[config.mk]
export PLATFORM = asap7
export DESIGN_NAME = uart_text_console
export DESIGN_NICKNAME = d
export VERILOG_FILES = /design/src/rtl/uart_text_console.sv
export SDC_FILE = /design/constraint.sdc
export NUM_CORES = 1
export LEC_CHECK = 0
export ABC_CLOCK_PERIOD_IN_PS = 630
export BUFFER_PORTS_ARGS = -buffer_cell BUFx2_ASAP7_75t_R
export CAP_MARGIN = 20
export CELL_PAD_IN_SITES_DETAIL_PLACEMENT = 2
export CELL_PAD_IN_SITES_GLOBAL_PLACEMENT = 2
export CORE_MARGIN = 1
export CORE_UTILIZATION = 44
export CORNER = TC
export DETAILED_ROUTE_END_ITERATION = 8
export PLACE_DENSITY_LB_ADDON = 0.15
export SETUP_SLACK_MARGIN = 5.0
export SYNTH_ARGS = -nofsm -noshare
export SYNTH_HDL_FRONTEND = slang
export SYNTH_SLANG_ARGS = --single-unit
[constraint.sdc]
# times in ps, capacitances in fF
create_clock -name clk -period 630 [get_ports clk]
set_input_delay 0 -clock clk [delete_from_list [all_inputs] [get_ports clk]]
set_output_delay 0 -clock clk [all_outputs]
set_load 3 [all_outputs]
[src/rtl/uart_text_console.sv]
// uart_text_console
//
// Byte-stream terminal engine that sits between a UART receiver and a
// glyph-to-VRAM writer. Incoming bytes are queued in a small FIFO so that
// bursts survive while a glyph is being drawn. The engine interprets CR, LF,
// BS, TAB, FF (clear screen) and an ESC-prefixed colour select, tracks the
// cursor over a TEXT_COLS x TEXT_ROWS grid, and issues one glyph write per
// printable character.
//
// Ports
//   clk, rst          system clock, synchronous active-high reset
//   rx_received       UART "byte received" level; rising edge = rx_data valid
//   rx_data[7:0]      received byte
//   char_busy         glyph writer busy; a write request waits while high
//   char_done         glyph writer 1-cycle completion pulse
//   char_write        1-cycle glyph write request
//   char_ascii/x/y/color  glyph descriptor, stable from char_write to char_done
//   cursor_x/y        current cursor position
//   fifo_overflow     sticky: a byte was dropped on a full FIFO
//   busy              FIFO non-empty or engine not idle
//
// State table
//   S_IDLE      | waiting for a byte; pops the FIFO when non-empty
//   S_DECODE    | interprets the popped byte
//   S_ISSUE     | waits for !char_busy, then pulses char_write
//   S_WAIT      | waits for char_done of a printable or backspace glyph
//   S_CLR_ISSUE | as S_ISSUE, for the current clear-screen cell
//   S_CLR_WAIT  | waits for char_done, steps to the next cell row-major

module uart_text_console #(
    parameter int          TEXT_COLS     = 106,
    parameter int          TEXT_ROWS     = 30,
    parameter int          FIFO_DEPTH    = 16,
    parameter int          TAB_WIDTH     = 8,
    parameter logic [11:0] DEFAULT_COLOR = 12'hFFF,
    localparam int         X_W           = $clog2(TEXT_COLS),
    localparam int         Y_W           = $clog2(TEXT_ROWS)
) (
    input  logic           clk,
    input  logic           rst,
    input  logic           rx_received,
    input  logic [7:0]     rx_data,
    input  logic           char_busy,
    input  logic           char_done,
    output logic           char_write,
    output logic [6:0]     char_ascii,
    output logic [X_W-1:0] char_x,
    output logic [Y_W-1:0] char_y,
    output logic [11:0]    char_color,
    output logic [X_W-1:0] cursor_x,
    output logic [Y_W-1:0] cursor_y,
    output logic           fifo_overflow,
    output logic           busy
);

    localparam int             PTR_W    = $clog2(FIFO_DEPTH);
    localparam logic [X_W-1:0] COL_MAX  = X_W'(TEXT_COLS - 1);
    localparam logic [Y_W-1:0] ROW_MAX  = Y_W'(TEXT_ROWS - 1);
    localparam logic [X_W:0]   TAB_MASK = (X_W + 1)'(TAB_WIDTH - 1);

    typedef enum logic [2:0] {
        S_IDLE,
        S_DECODE,
        S_ISSUE,
        S_WAIT,
        S_CLR_ISSUE,
        S_CLR_WAIT
    } state_t;

    // ------------------------------------------------------------------
    // Input edge detector and FIFO
    // ------------------------------------------------------------------
    logic             rx_prev_q, rx_prev_d;
    logic [PTR_W:0]   wr_ptr_q, wr_ptr_d;
    logic [PTR_W:0]   rd_ptr_q, rd_ptr_d;
    logic             overflow_q, overflow_d;
    logic [7:0]       fifo_mem_q [FIFO_DEPTH];

    logic             push_req;
    logic             push_ok;
    logic             pop;
    logic             fifo_empty;
    logic             fifo_full;

    assign fifo_empty = (wr_ptr_q == rd_ptr_q);
    assign fifo_full  = (wr_ptr_q[PTR_W] != rd_ptr_q[PTR_W]) &&
                        (wr_ptr_q[PTR_W-1:0] == rd_ptr_q[PTR_W-1:0]);

    always_comb begin : fifo_next
        rx_prev_d  = rx_received;
        push_req   = rx_received && !rx_prev_q;
        // A pop in the same cycle frees the slot, so a full FIFO still accepts.
        push_ok    = push_req && (!fifo_full || pop);
        overflow_d = overflow_q || (push_req && !push_ok);
        wr_ptr_d   = wr_ptr_q;
        rd_ptr_d   = rd_ptr_q;
        if (push_ok) begin
            wr_ptr_d = wr_ptr_q + 1'b1;
        end
        if (pop) begin
            rd_ptr_d = rd_ptr_q + 1'b1;
        end
    end

    always_ff @(posedge clk) begin
        if (push_ok) begin
            fifo_mem_q[wr_ptr_q[PTR_W-1:0]] <= rx_data;
        end
    end

    // ------------------------------------------------------------------
    // Terminal FSM
    // ------------------------------------------------------------------
    state_t         state_q, state_d;
    logic [7:0]     byte_q, byte_d;
    logic [X_W-1:0] cursor_x_q, cursor_x_d;
    logic [Y_W-1:0] cursor_y_q, cursor_y_d;
    logic           char_write_q, char_write_d;
    logic [6:0]     char_ascii_q, char_ascii_d;
    logic [X_W-1:0] char_x_q, char_x_d;
    logic [Y_W-1:0] char_y_q, char_y_d;
    logic [11:0]    char_color_q, char_color_d;
    logic [11:0]    color_q, color_d;
    logic           esc_q, esc_d;
    logic           advance_q, advance_d;

    logic           is_print;
    logic [Y_W-1:0] row_next;
    logic [X_W:0]   tab_x;
    logic           clr_last;

    assign is_print = (byte_q >= 8'h20) && (byte_q <= 8'h7E);
    assign row_next = (cursor_y_q == ROW_MAX) ? '0 : cursor_y_q + 1'b1;
    // One extra bit so a tab past the last stop is seen rather than wrapped.
    assign tab_x    = ({1'b0, cursor_x_q} | TAB_MASK) + 1'b1;
    assign clr_last = (char_x_q == COL_MAX) && (char_y_q == ROW_MAX);

    always_comb begin : fsm_next
        state_d      = state_q;
        byte_d       = byte_q;
        cursor_x_d   = cursor_x_q;
        cursor_y_d   = cursor_y_q;
        char_write_d = 1'b0;
        char_ascii_d = char_ascii_q;
        char_x_d     = char_x_q;
        char_y_d     = char_y_q;
        char_color_d = char_color_q;
        color_d      = color_q;
        esc_d        = esc_q;
        advance_d    = advance_q;
        pop          = 1'b0;

        unique case (state_q)
            S_IDLE: begin
                if (!fifo_empty) begin
                    pop     = 1'b1;
                    byte_d  = fifo_mem_q[rd_ptr_q[PTR_W-1:0]];
                    state_d = S_DECODE;
                end
            end

            S_DECODE: begin
                state_d = S_IDLE;
                if (esc_q) begin
                    // Each low bit selects full or zero intensity on one channel.
                    color_d = {{4{byte_q[2]}}, {4{byte_q[1]}}, {4{byte_q[0]}}};
                    esc_d   = 1'b0;
                end else if (is_print) begin
                    char_ascii_d = byte_q[6:0];
                    char_x_d     = cursor_x_q;
                    char_y_d     = cursor_y_q;
                    char_color_d = color_q;
                    advance_d    = 1'b1;
                    state_d      = S_ISSUE;
                end else begin
                    case (byte_q)
                        8'h0D: cursor_x_d = '0;
                        8'h0A: cursor_y_d = row_next;
                        8'h09: begin
                            if (tab_x > {1'b0, COL_MAX}) begin
                                cursor_x_d = '0;
                                cursor_y_d = row_next;
                            end else begin
                                cursor_x_d = tab_x[X_W-1:0];
                            end
                        end
                        8'h08: begin
                            // Backspace blanks the cell it moves onto; at the
                            // home position there is nowhere to move.
                            if (cursor_x_q != '0) begin
                                cursor_x_d   = cursor_x_q - 1'b1;
                                char_x_d     = cursor_x_q - 1'b1;
                                char_y_d     = cursor_y_q;
                                char_ascii_d = 7'h20;
                                char_color_d = color_q;
                                advance_d    = 1'b0;
                                state_d      = S_ISSUE;
                            end else if (cursor_y_q != '0) begin
                                cursor_x_d   = COL_MAX;
                                cursor_y_d   = cursor_y_q - 1'b1;
                                char_x_d     = COL_MAX;
                                char_y_d     = cursor_y_q - 1'b1;
                                char_ascii_d = 7'h20;
                                char_color_d = color_q;
                                advance_d    = 1'b0;
                                state_d      = S_ISSUE;
                            end
                        end
                        8'h0C: begin
                            char_ascii_d = 7'h20;
                            char_x_d     = '0;
                            char_y_d     = '0;
                            char_color_d = color_q;
                            state_d      = S_CLR_ISSUE;
                        end
                        8'h1B: esc_d = 1'b1;
                        default: ;
                    endcase
                end
            end

            S_ISSUE: begin
                if (!char_busy) begin
                    char_write_d = 1'b1;
                    state_d      = S_WAIT;
                end
            end

            S_WAIT: begin
                // A done coincident with our own request is not ours.
                if (char_done && !char_write_q) begin
                    state_d = S_IDLE;
                    if (advance_q) begin
                        if (cursor_x_q == COL_MAX) begin
                            cursor_x_d = '0;
                            cursor_y_d = row_next;
                        end else begin
                            cursor_x_d = cursor_x_q + 1'b1;
                        end
                    end
                end
            end

            S_CLR_ISSUE: begin
                if (!char_busy) begin
                    char_write_d = 1'b1;
                    state_d      = S_CLR_WAIT;
                end
            end

            S_CLR_WAIT: begin
                if (char_done && !char_write_q) begin
                    if (clr_last) begin
                        cursor_x_d = '0;
                        cursor_y_d = '0;
                        state_d    = S_IDLE;
                    end else begin
                        if (char_x_q == COL_MAX) begin
                            char_x_d = '0;
                            char_y_d = char_y_q + 1'b1;
                        end else begin
                            char_x_d = char_x_q + 1'b1;
                        end
                        state_d = S_CLR_ISSUE;
                    end
                end
            end

            default: state_d = S_IDLE;
        endcase
    end

    always_ff @(posedge clk) begin
        if (rst) begin
            rx_prev_q    <= 1'b0;
            wr_ptr_q     <= '0;
            rd_ptr_q     <= '0;
            overflow_q   <= 1'b0;
            state_q      <= S_IDLE;
            byte_q       <= '0;
            cursor_x_q   <= '0;
            cursor_y_q   <= '0;
            char_write_q <= 1'b0;
            char_ascii_q <= '0;
            char_x_q     <= '0;
            char_y_q     <= '0;
            char_color_q <= DEFAULT_COLOR;
            color_q      <= DEFAULT_COLOR;
            esc_q        <= 1'b0;
            advance_q    <= 1'b0;
        end else begin
            rx_prev_q    <= rx_prev_d;
            wr_ptr_q     <= wr_ptr_d;
            rd_ptr_q     <= rd_ptr_d;
            overflow_q   <= overflow_d;
            state_q      <= state_d;
            byte_q       <= byte_d;
            cursor_x_q   <= cursor_x_d;
            cursor_y_q   <= cursor_y_d;
            char_write_q <= char_write_d;
            char_ascii_q <= char_ascii_d;
            char_x_q     <= char_x_d;
            char_y_q     <= char_y_d;
            char_color_q <= char_color_d;
            color_q      <= color_d;
            esc_q        <= esc_d;
            advance_q    <= advance_d;
        end
    end

    assign char_write    = char_write_q;
    assign char_ascii    = char_ascii_q;
    assign char_x        = char_x_q;
    assign char_y        = char_y_q;
    assign char_color    = char_color_q;
    assign cursor_x      = cursor_x_q;
    assign cursor_y      = cursor_y_q;
    assign fifo_overflow = overflow_q;
    assign busy          = !fifo_empty || (state_q != S_IDLE);

endmodule

* After elaboration in Yosys (flattened, before gate mapping)
Memories as Yosys holds them, arrays and structs flattened. A register that Yosys moved wholly into a read port is not among the register bits.
Index checks and enable logic that the tools add are counted.
Widths: inputs -> output; s select.
** Operators by class
- Add/subtract/negate cells :: 9
- Multiplexer cells :: 72
- Bitwise logic cells :: 3
- Order comparisons :: 3
- Equality and inequality tests :: 39
- Reductions and logical operators :: 35
** Operators by type and width (count)
- $mux 7 :: 18
- $mux 5 :: 17
- $pmux 7 s2 :: 3
- $pmux 7 s3 :: 2
- $eq 8x4->1 const B :: 5
- $mux 12 :: 3
- $pmux 5 s3 :: 2
- $mux 3 :: 8
- $ne 2x2->1 const B :: 12
- $pmux 12 s2 :: 1
- $add 5x1->5 const B :: 4
- $pmux 5 s2 :: 2
- $pmux 3 s6 :: 1
- $add 7x1->7 const B :: 2
- $eq 7x7->1 const B :: 2
- $mux 1 :: 12
- $reduce_and 12->1 :: 1
- $reduce_bool 3->1 :: 4
- $eq 5x5->1 const B :: 2
- $ne 3x3->1 const B :: 3
- $reduce_and 9->1 :: 1
- $add 7x1->8 const B :: 1
- $eq 8x5->1 const B :: 1
- $ge 8x6->1 const B :: 1
- other kinds (30) :: 53
** Word-level totals
- Register bits :: 70
- Bits in writable memories :: 128
- Word-level logic and storage cells :: 177
- Memories kept :: 1
** Memory list
- fifo_mem_q :: words 16, width 8, read ports 1, clocked after memory_dff 1, write ports 1, line 77 : logic [7:0] fifo_mem_q [FIFO_DEPTH];

* Logic depth before layout (Yosys ltp)
Gate-level depths: netlist (run 1).
- Word-level depth :: 8
- Mapped depth :: 10
- Gate-level depth less buffers :: 6

* Worst setup path before layout (run 1)
OpenSTA, ideal clock, no wires.
- Path type :: register to register
- From :: reg byte_q[6] (read register of fifo_mem_q)
- To :: reg char_x_q[5], in the netlist char_x[5]
- Slack :: 296.6 ps
- Arrival :: 313.4 ps
- Stages on the path, launching flop included :: 10
- Library setup time :: 20.0 ps
- Buffers on the path :: 3
- Cells stage by stage :: DFFHQNx1 -> BUFx6f -> AND4x1 -> AND4x1 -> BUFx6f -> OR2x2 -> OA211x2 -> BUFx6f -> AND4x1 -> OA31x2
** On the way
- Word-level cells in the longest chain between the ends :: 5
- Elaborated cells on any way between the ends :: 12
- Classes of those cells :: 2 x order compare; 4 x eq/ne; 4 x mux; 2 x reduce/logical
** Ends and longest elaborated chain
- from (decl) :: line 115 : logic [7:0] byte_q, byte_d;
- $ge 8x6->1, or another cell as far along :: line 132 : assign is_print = (byte_q >= 8'h20) && (byte_q <= 8'h7E);
- $logic_and 1x1->1 or $pmux 7 s2 (tied branches) :: line 132, 176
- $mux 7 :: line 168 : end else if (is_print) begin
- $mux 7 :: line 164 : if (esc_q) begin
- $pmux 7 s2 :: line 153 : unique case (state_q)
- to (signal assigned) :: line 302 : char_x_q <= char_x_d;
- to (decl) :: line 120 : logic [X_W-1:0] char_x_q, char_x_d;
Parallel ways exist; a longest one is shown, timed or not. The select of a mux whose other input is x is not followed.
A chain may end at the register's enable or synchronous reset.

* Worst setup path in the final report (run 1)
- From :: reg wr_ptr_q[1]
- To :: mem fifo_mem_q[13][0]
** On the way
- Word-level cells in the longest chain between the ends :: 7
- Elaborated cells on any way between the ends :: 10
- Classes of those cells :: 2 x eq/ne; 4 x mux; 4 x reduce/logical
** Ends and longest elaborated chain
- from (decl) :: line 74 : logic [PTR_W:0] wr_ptr_q, wr_ptr_d;
- from (signal assigned) :: line 293 : wr_ptr_q <= wr_ptr_d;
- $eq 5x5->1 or $eq 4x4->1 (tied branches) :: line 85, 87
- $mux 1 or $logic_and 1x1->1 (tied branches) :: line 155, 86
- $mux 1 or $logic_not 1->1 (tied branches) :: line 153, 93
- $logic_or 1x1->1 :: line 93 : push_ok = push_req && (!fifo_full || pop);
- $logic_and 1x1->1 :: line 93
- $mux 1 :: line 106 : if (push_ok) begin
- $mux 1 (not written as such) :: line 107 : fifo_mem_q[wr_ptr_q[PTR_W-1:0]] <= rx_data;
- to (decl) :: line 77
Parallel ways exist; a longest one is shown, timed or not.

==> reports/results.ini, run 1 <==
[routing]
routed_wl_um = 3730
drt_iter0_drc = 228
wl_m2_um = 1600
postRouteAntennaNets = 0
remaining_drc_errors = 0
via_per_inst = 7.78
route.m4.wl_um = 156
dr_total_vias = 11000
wl_m3_um = 1920
wl_per_cell_um = 2.63
firstDrtPassIters = 4

[sta]
holdWs_ps = 4.38
rsz0062_at_grt = no
fin_crit_sh_pct = 73.1
finClkSkew_ps = 7.60
fin_crit_ps = 460
finalSetupTns_ps = 0
slew_headroom_pct = 25.6
final_hold_viol_count = 0
finalSetupViolations = 0
slew_violations = 0
worst_slew_pin_slew_ps = 238
fmax_mhz = 2170

[synthesis]
netlist_area_um2 = 155
synth_top_area_share_pct = 36.0
ys_seq_area_share_pct = 36.0
synth.area.top_cells = DFFHQNx1, AO21x1, NAND2x1
postSynthNetCount = 1274
synth_most_common_cell = DFFHQNx1
syn_avg_cell_area_um2 = 0.123
synth_commonest_cells = DFFHQNx1, AO21x1, NAND2x1
ys_types = 38
ys.flop_type = DFFHQNx1
ys_warn_count = 1
ys_seq_elements = 191
netlist_instances = 1261
async_reset_ff_share_pct = 0
synth_top_cell_by_area = DFFHQNx1

[floorplanning]
design.die.area_um2 = 431
coreArea_um2 = 348
floorplan.initialDensity_pct = 44.5
io_pins = 59
die_w_um = 20.8
die_h_um = 20.8
rows = 69

[layout]
nNetsFinal = 1280
final_cells = 1418
multi_input_area_um2 = 82.8
diodes = 0
fillCellCount = 2297
syn_to_final_growth_pct = 5.31
seqCellArea_um2 = 55.7
drive_above_1_share_pct = 25.7

[status]
status = finished, final reports clean

[cts]
cts_buffers = 17
cts_tree = done
clk_root_buffer_cell = BUFx4
cts_sinks = 191
cts_htree_levels = 4
path_clk_slew_ps = 22
clock_latency_ps = 90
cts_setup_buffers = 0
cts_buffer_depth = 2

[placed_design]
port_buffers = 58
post-place-cells = 1336
place_congestion = 0.566
dp_hpwl_um = 2430

[power_and_ir_drop]
max-vdd-ir-drop_uv = 2310
power_density_nw_per_um2 = 8730
power.leakage_nw = 152

[global_routing]
grt_max_degree = 110
grt_usage_pct = 10.5
overflow = 0
grt_pass1_vias = 10400
grt_pass1_wl_um = 5700

[critical_path]
arrival_ps = 530
start_kind = flip-flop
path_class = flip-flop to flip-flop
cp.required_ps = 699
cp-end-kind = flip-flop
critPathMaxFanout = 39

[hold_path]
hp-class = input port to flip-flop

[job]
cap_violations = 0

==> path summary, 6_finish.rpt <==
| check | start | endpoint | slack (ps) | cells past startpoint |
|---|---|---|---|---|
| hold / removal | rx_data[4] | fifo_mem_q[15][4]$_DFFE_PP_ | 4 | 6 |
| hold reg to reg | fifo_mem_q[5][0]$_DFFE_PP_ | fifo_mem_q[5][0]$_DFFE_PP_ | 52 | 1 |
| setup / recovery | wr_ptr_q[1]$_SDFFE_PP0P_ | fifo_mem_q[13][0]$_DFFE_PP_ | 170 | 6 |
| setup reg to reg | wr_ptr_q[1]$_SDFFE_PP0P_ | fifo_mem_q[13][0]$_DFFE_PP_ | 170 | 6 |
==> sequential cells by signal, summed over array words and instances, names as in the netlist <==
name and flops:
state_q 3, char_x 7, char_ascii 7, wr_ptr_q 5, char_y 5, advance_q 1
cursor_x 7, cursor_y 5, rd_ptr_q 5, rx_prev_q 1, char_write 1, fifo_mem_q 128
fifo_overflow 1, esc_q 1, byte_q 8, color_q 3, char_color 3
==> power breakdown <==
part	internal (mW)	leakage, nW	total, mW	switching [mW]
sequential	0.445	42.0	0.509	0.0642
clock	0.196	9.38	0.338	0.142
combinational	0.271	100	0.576	0.305
==> layer usage <==
metal	global-route usage, %	vias to the layer above	part of all wire, %
M1	-	4317	-
M2	24.7	6315	43
M3	22.4	350	51
M4	1.53	52	4.2
M5	2.07	0	1.4
M6	0	0	0
M7	0	-	0
==> through the flow <==
stage                     power (mW)  utilization [%]  area (µm²)  setup WS [ps]
after floorplan                 1.02                -         155            297
after global placement          1.09             43.9         153            192
after detailed placement        1.09             43.9         153            188
after CTS                       1.43             46.8         163            179
after global routing            1.47             46.8         163            155
final                           1.42             46.8         163            170
==> area by class of cell <==
cell class / count / area share (%)
multi-input combinational: 821 / 50.8
sequential: 191 / 34.2
timing repair buffer: 116 / 5.30
clock buffer: 25 / 3.48
inverter: 120 / 3.22
tap: 138 / 2.47
clock inverter: 7 / 0.519
==> cell families (layout without fill, tap and decap cells) <==
kind of cell | after synthesis | in the layout | synth area share, %
simple gates | 443 | 443 | 26.2
xor+xnor | 22 | 22 | 2.28
buf+inv | 249 | 268 | 10.5
compound gates | 356 | 356 | 25.0
flops | 191 | 191 | 36.0
==> worst max-delay path, cell delays in order, from the launching register on <==
cell	delay [ps]
DFFHQNx1	88
XOR2x2	49
OR4x1	33
OA211x2	101
AND3x1	113
NAND2x1	26
OAI21x1	14
==> timing repair <==
action,CTS,global route
hold buffers,50,0
endpoints found under the hold margin,158,0
resized for setup,0,0
==> cells in the final DEF, fill, tap and decap left out, types with 2 or more instances in the layout <==
cell type and instances:
NAND2x1 125, OAI21x1 59, OR2x2 20, DFFHQNx1 190, AO21x1 141, OR3x1 71
OA211x2 81, OA22x2 3, INVx5 2, XNOR2x2 13, NOR3x1 3, AND3x1 53
BUFx2 110, AO32x1 8, OR5x1 4, BUFx3 7, AO221x1 7, INVx1 120
OA31x2 2, OR4x1 10, AOI211x1 8, AND5x1 3, BUFx24 4, AOI21x1 14
NAND3x1 2, AOI221x1 5, BUFx10 18, INVx3 4, OAI22x1 2, AND2x2 23
NOR2x1 82, AND4x1 44, XOR2x2 9, OA21x2 23
(Power assumes the default switching activity.)
==> run 2, diff against run 1 <==
--- a/config.mk
+++ b/config.mk
@@ -5,13 +5,14 @@
 export SDC_FILE = /design/constraint.sdc
 export NUM_CORES = 1
 export LEC_CHECK = 0
-export ABC_CLOCK_PERIOD_IN_PS = 630
+export ABC_AREA = 1
+export ABC_CLOCK_PERIOD_IN_PS = 460
 export BUFFER_PORTS_ARGS = -buffer_cell BUFx2_ASAP7_75t_R
 export CAP_MARGIN = 20
 export CELL_PAD_IN_SITES_DETAIL_PLACEMENT = 2
 export CELL_PAD_IN_SITES_GLOBAL_PLACEMENT = 2
 export CORE_MARGIN = 1
-export CORE_UTILIZATION = 44
+export CORE_UTILIZATION = 42
 export CORNER = TC
 export DETAILED_ROUTE_END_ITERATION = 8
 export PLACE_DENSITY_LB_ADDON = 0.15
==> constraint.sdc (replaced) <==
# times in ps, capacitances in fF
create_clock -name clk -period 460 [get_ports clk]
set_input_delay 0 -clock clk [delete_from_list [all_inputs] [get_ports clk]]
set_output_delay 0 -clock clk [all_outputs]
set_load 3 [all_outputs]
==> run 2 against run 1 <==
Die area grew 11%; sequential cell count is the same; clock skew shrank 0.30 ps.
==> reports/results.ini, run 2 <==
[routing]
remaining_drc_errors = 0
wl_m3_um = 1960
route.m4.wl_um = 112
wl_m2_um = 1610
via_per_inst = 7.33
routed_wl_um = 3740
highest_layer = M5
postRouteAntennaNets = 0
firstDrtPassIters = 4
dr_total_vias = 10700
wl_per_cell_um = 2.55
drt_iter0_drc = 134

[sta]
fmax_mhz = 2640
finClkSkew_ps = 7.30
finalSetupViolations = 0
fin_crit_sh_pct = 82.2
final_hold_viol_count = 0
finalSetupTns_ps = 0
holdWs_ps = 3.84
rsz0062_at_grt = no
slew_headroom_pct = 45.3
worst_slew_pin_slew_ps = 175
fin_crit_ps = 378
slew_violations = 0

[synthesis]
synthAdderAreaFrac_pct = 0
synth_top_area_share_pct = 33.8
ys.flop_type = DFFHQNx1
synth-simple-area-share_pct = 27.6
ys_seq_area_share_pct = 33.8
async_reset_ff_share_pct = 0
ys_warn_count = 1
netlist_area_um2 = 165
netlist_instances = 1271
synth_most_common_cell = DFFHQNx1
ys_seq_elements = 191
postSynthNetCount = 1284
synth_xor_area_share_pct = 1.79
synth_top_cell_by_area = DFFHQNx1
synth.area.top_cells = DFFHQNx1, OAI21x1, NAND2x1
ys_types = 37
synth_commonest_cells = DFFHQNx1, OAI21x1, NAND2x1
syn_avg_cell_area_um2 = 0.130
synth_comb_area_leader = simple AND/OR/NAND/NOR gates
synth-compound-area-share_pct = 27.3

[status]
status = finished, final reports clean

[global_routing]
grt_usage_pct = 9.62
grt_pass1_vias = 10200
grt_max_degree = 50
grt_pass1_wl_um = 5750
overflow = 0

[power_and_ir_drop]
max-vdd-ir-drop_uv = 3820
power.leakage_nw = 163
power_density_nw_per_um2 = 12400

[hold_path]
hp-class = input port to flip-flop

[job]
cap_violations = 0

[placed_design]
dp_hpwl_um = 2730
place_area_um2 = 165
port_buffers = 58
place_congestion = 0.537
post-place-cells = 1403

[layout]
finalInstanceArea_um2 = 173
fillCellCount = 2456
final_util_pct = 44.4
diodes = 0
largest_reg_flops = 128
nNetsFinal = 1317
layout_commonest_cell = DFFHQNx1
syn_to_final_growth_pct = 4.77
final_cells = 1463
drive_above_1_share_pct = 21.0
final_cell_mix = DFFHQNx1, OAI21x1, NAND2x1

[cts]
cts_setup_buffers = 0
cts_buffers = 17
cts_buffer_depth = 2
cts_htree_levels = 4
path_clk_slew_ps = 18
cts_sinks = 191
clock_latency_ps = 89
post_cts_resized = 0
clk_root_buffer_cell = BUFx4
cts_tree = done

[floorplanning]
floorplan.initialDensity_pct = 42.3
io_pins = 59
design.die.area_um2 = 476
die_w_um = 21.8
coreArea_um2 = 390
die_h_um = 21.8
rows = 73

[critical_path]
cp-end-kind = flip-flop
start_kind = flip-flop
path_class = flip-flop to flip-flop
cp.required_ps = 537
arrival_ps = 456
critPathMaxFanout = 18

## run 2: cell types whose count changed after synthesis, sizes merged, moves of 17 or more
cell,delta
OAI21,+117
OA211,-77
NAND2,+69
AND4,-42
NOR2,+42
BUF,-41
AOI21,+40
AO21,-27
OR3,-24
AND3,-23
OR2,-20
NAND3,+17
## run 2: cell type report
type                            instances  area [µm²]  share of cell area, %
Tap cell                              146        4.26                   2.46
Sequential cell                       191        55.7                   32.2
Clock buffer                           29        5.86                   3.39
Clock inverter                          3       0.277                  0.160
Inverter                              115        5.45                   3.15
Timing Repair Buffer                  102        7.73                   4.47
Multi-Input combinational cell        877        93.6                   54.1
## run 2: power breakdown
| part | internal [mW] | total [mW] | switching [mW] |
|---|---|---|---|
| sequential | 0.618 | 0.701 | 0.0827 |
| combinational | 0.361 | 0.996 | 0.635 |
| clock | 0.266 | 0.452 | 0.186 |
## run 2: final timing paths
path	start	end	slack, ps	cells past startpoint
worst min register to register	fifo_mem_q[1][5]$_DFFE_PP_	fifo_mem_q[1][5]$_DFFE_PP_	51	1
worst max register to register	state_q[1]$_SDFFE_PP0P_	char_y[1]$_SDFFE_PP0P_	82	9
worst min-delay path	char_busy	char_write$_SDFF_PP0_	4	6
worst max-delay path	state_q[1]$_SDFFE_PP0P_	char_y[1]$_SDFFE_PP0P_	82	9
## run 2: critical path: stages (launching register included)
cell      delay [ps]
DFFHQNx1          69
INVx4             18
NOR2x2            19
NAND2x2           49
INVx2             43
AOI21x1           21
OAI21x1           56
BUFx3             48
OAI21x1           17
AOI21x1           15
## run 2: layer usage
| layer | track usage (%) | up-vias |
|---|---|---|
| M1 | - | 4245 |
| M4 | 1.44 | 49 |
| M3 | 21.0 | 239 |
| M2 | 21.9 | 6197 |
| M5 | 2.00 | 0 |
| M7 | 0 | - |
| M6 | 0 | 0 |
## run 2: stage by stage
step	setup WS [ps]	total power, mW
after floorplan	161	1.59
after global placement	91.9	1.71
after detailed placement	89.2	1.72
after CTS	80.3	2.17
after global routing	63.2	2.23
final	81.8	2.15
## run 2: cell families after synthesis
family,Yosys count
AO/OA/AOI/OAI,399
XOR/XNOR,18
buffers and inverters,203
flip-flops,191
AND/OR/NAND/NOR,460
## run 2: repair_timing
item / in CTS / in global routing
endpoints found under the setup margin: 0 / 0
hold buffers: 27 / 1
endpoints found under the hold margin: 163 / 6
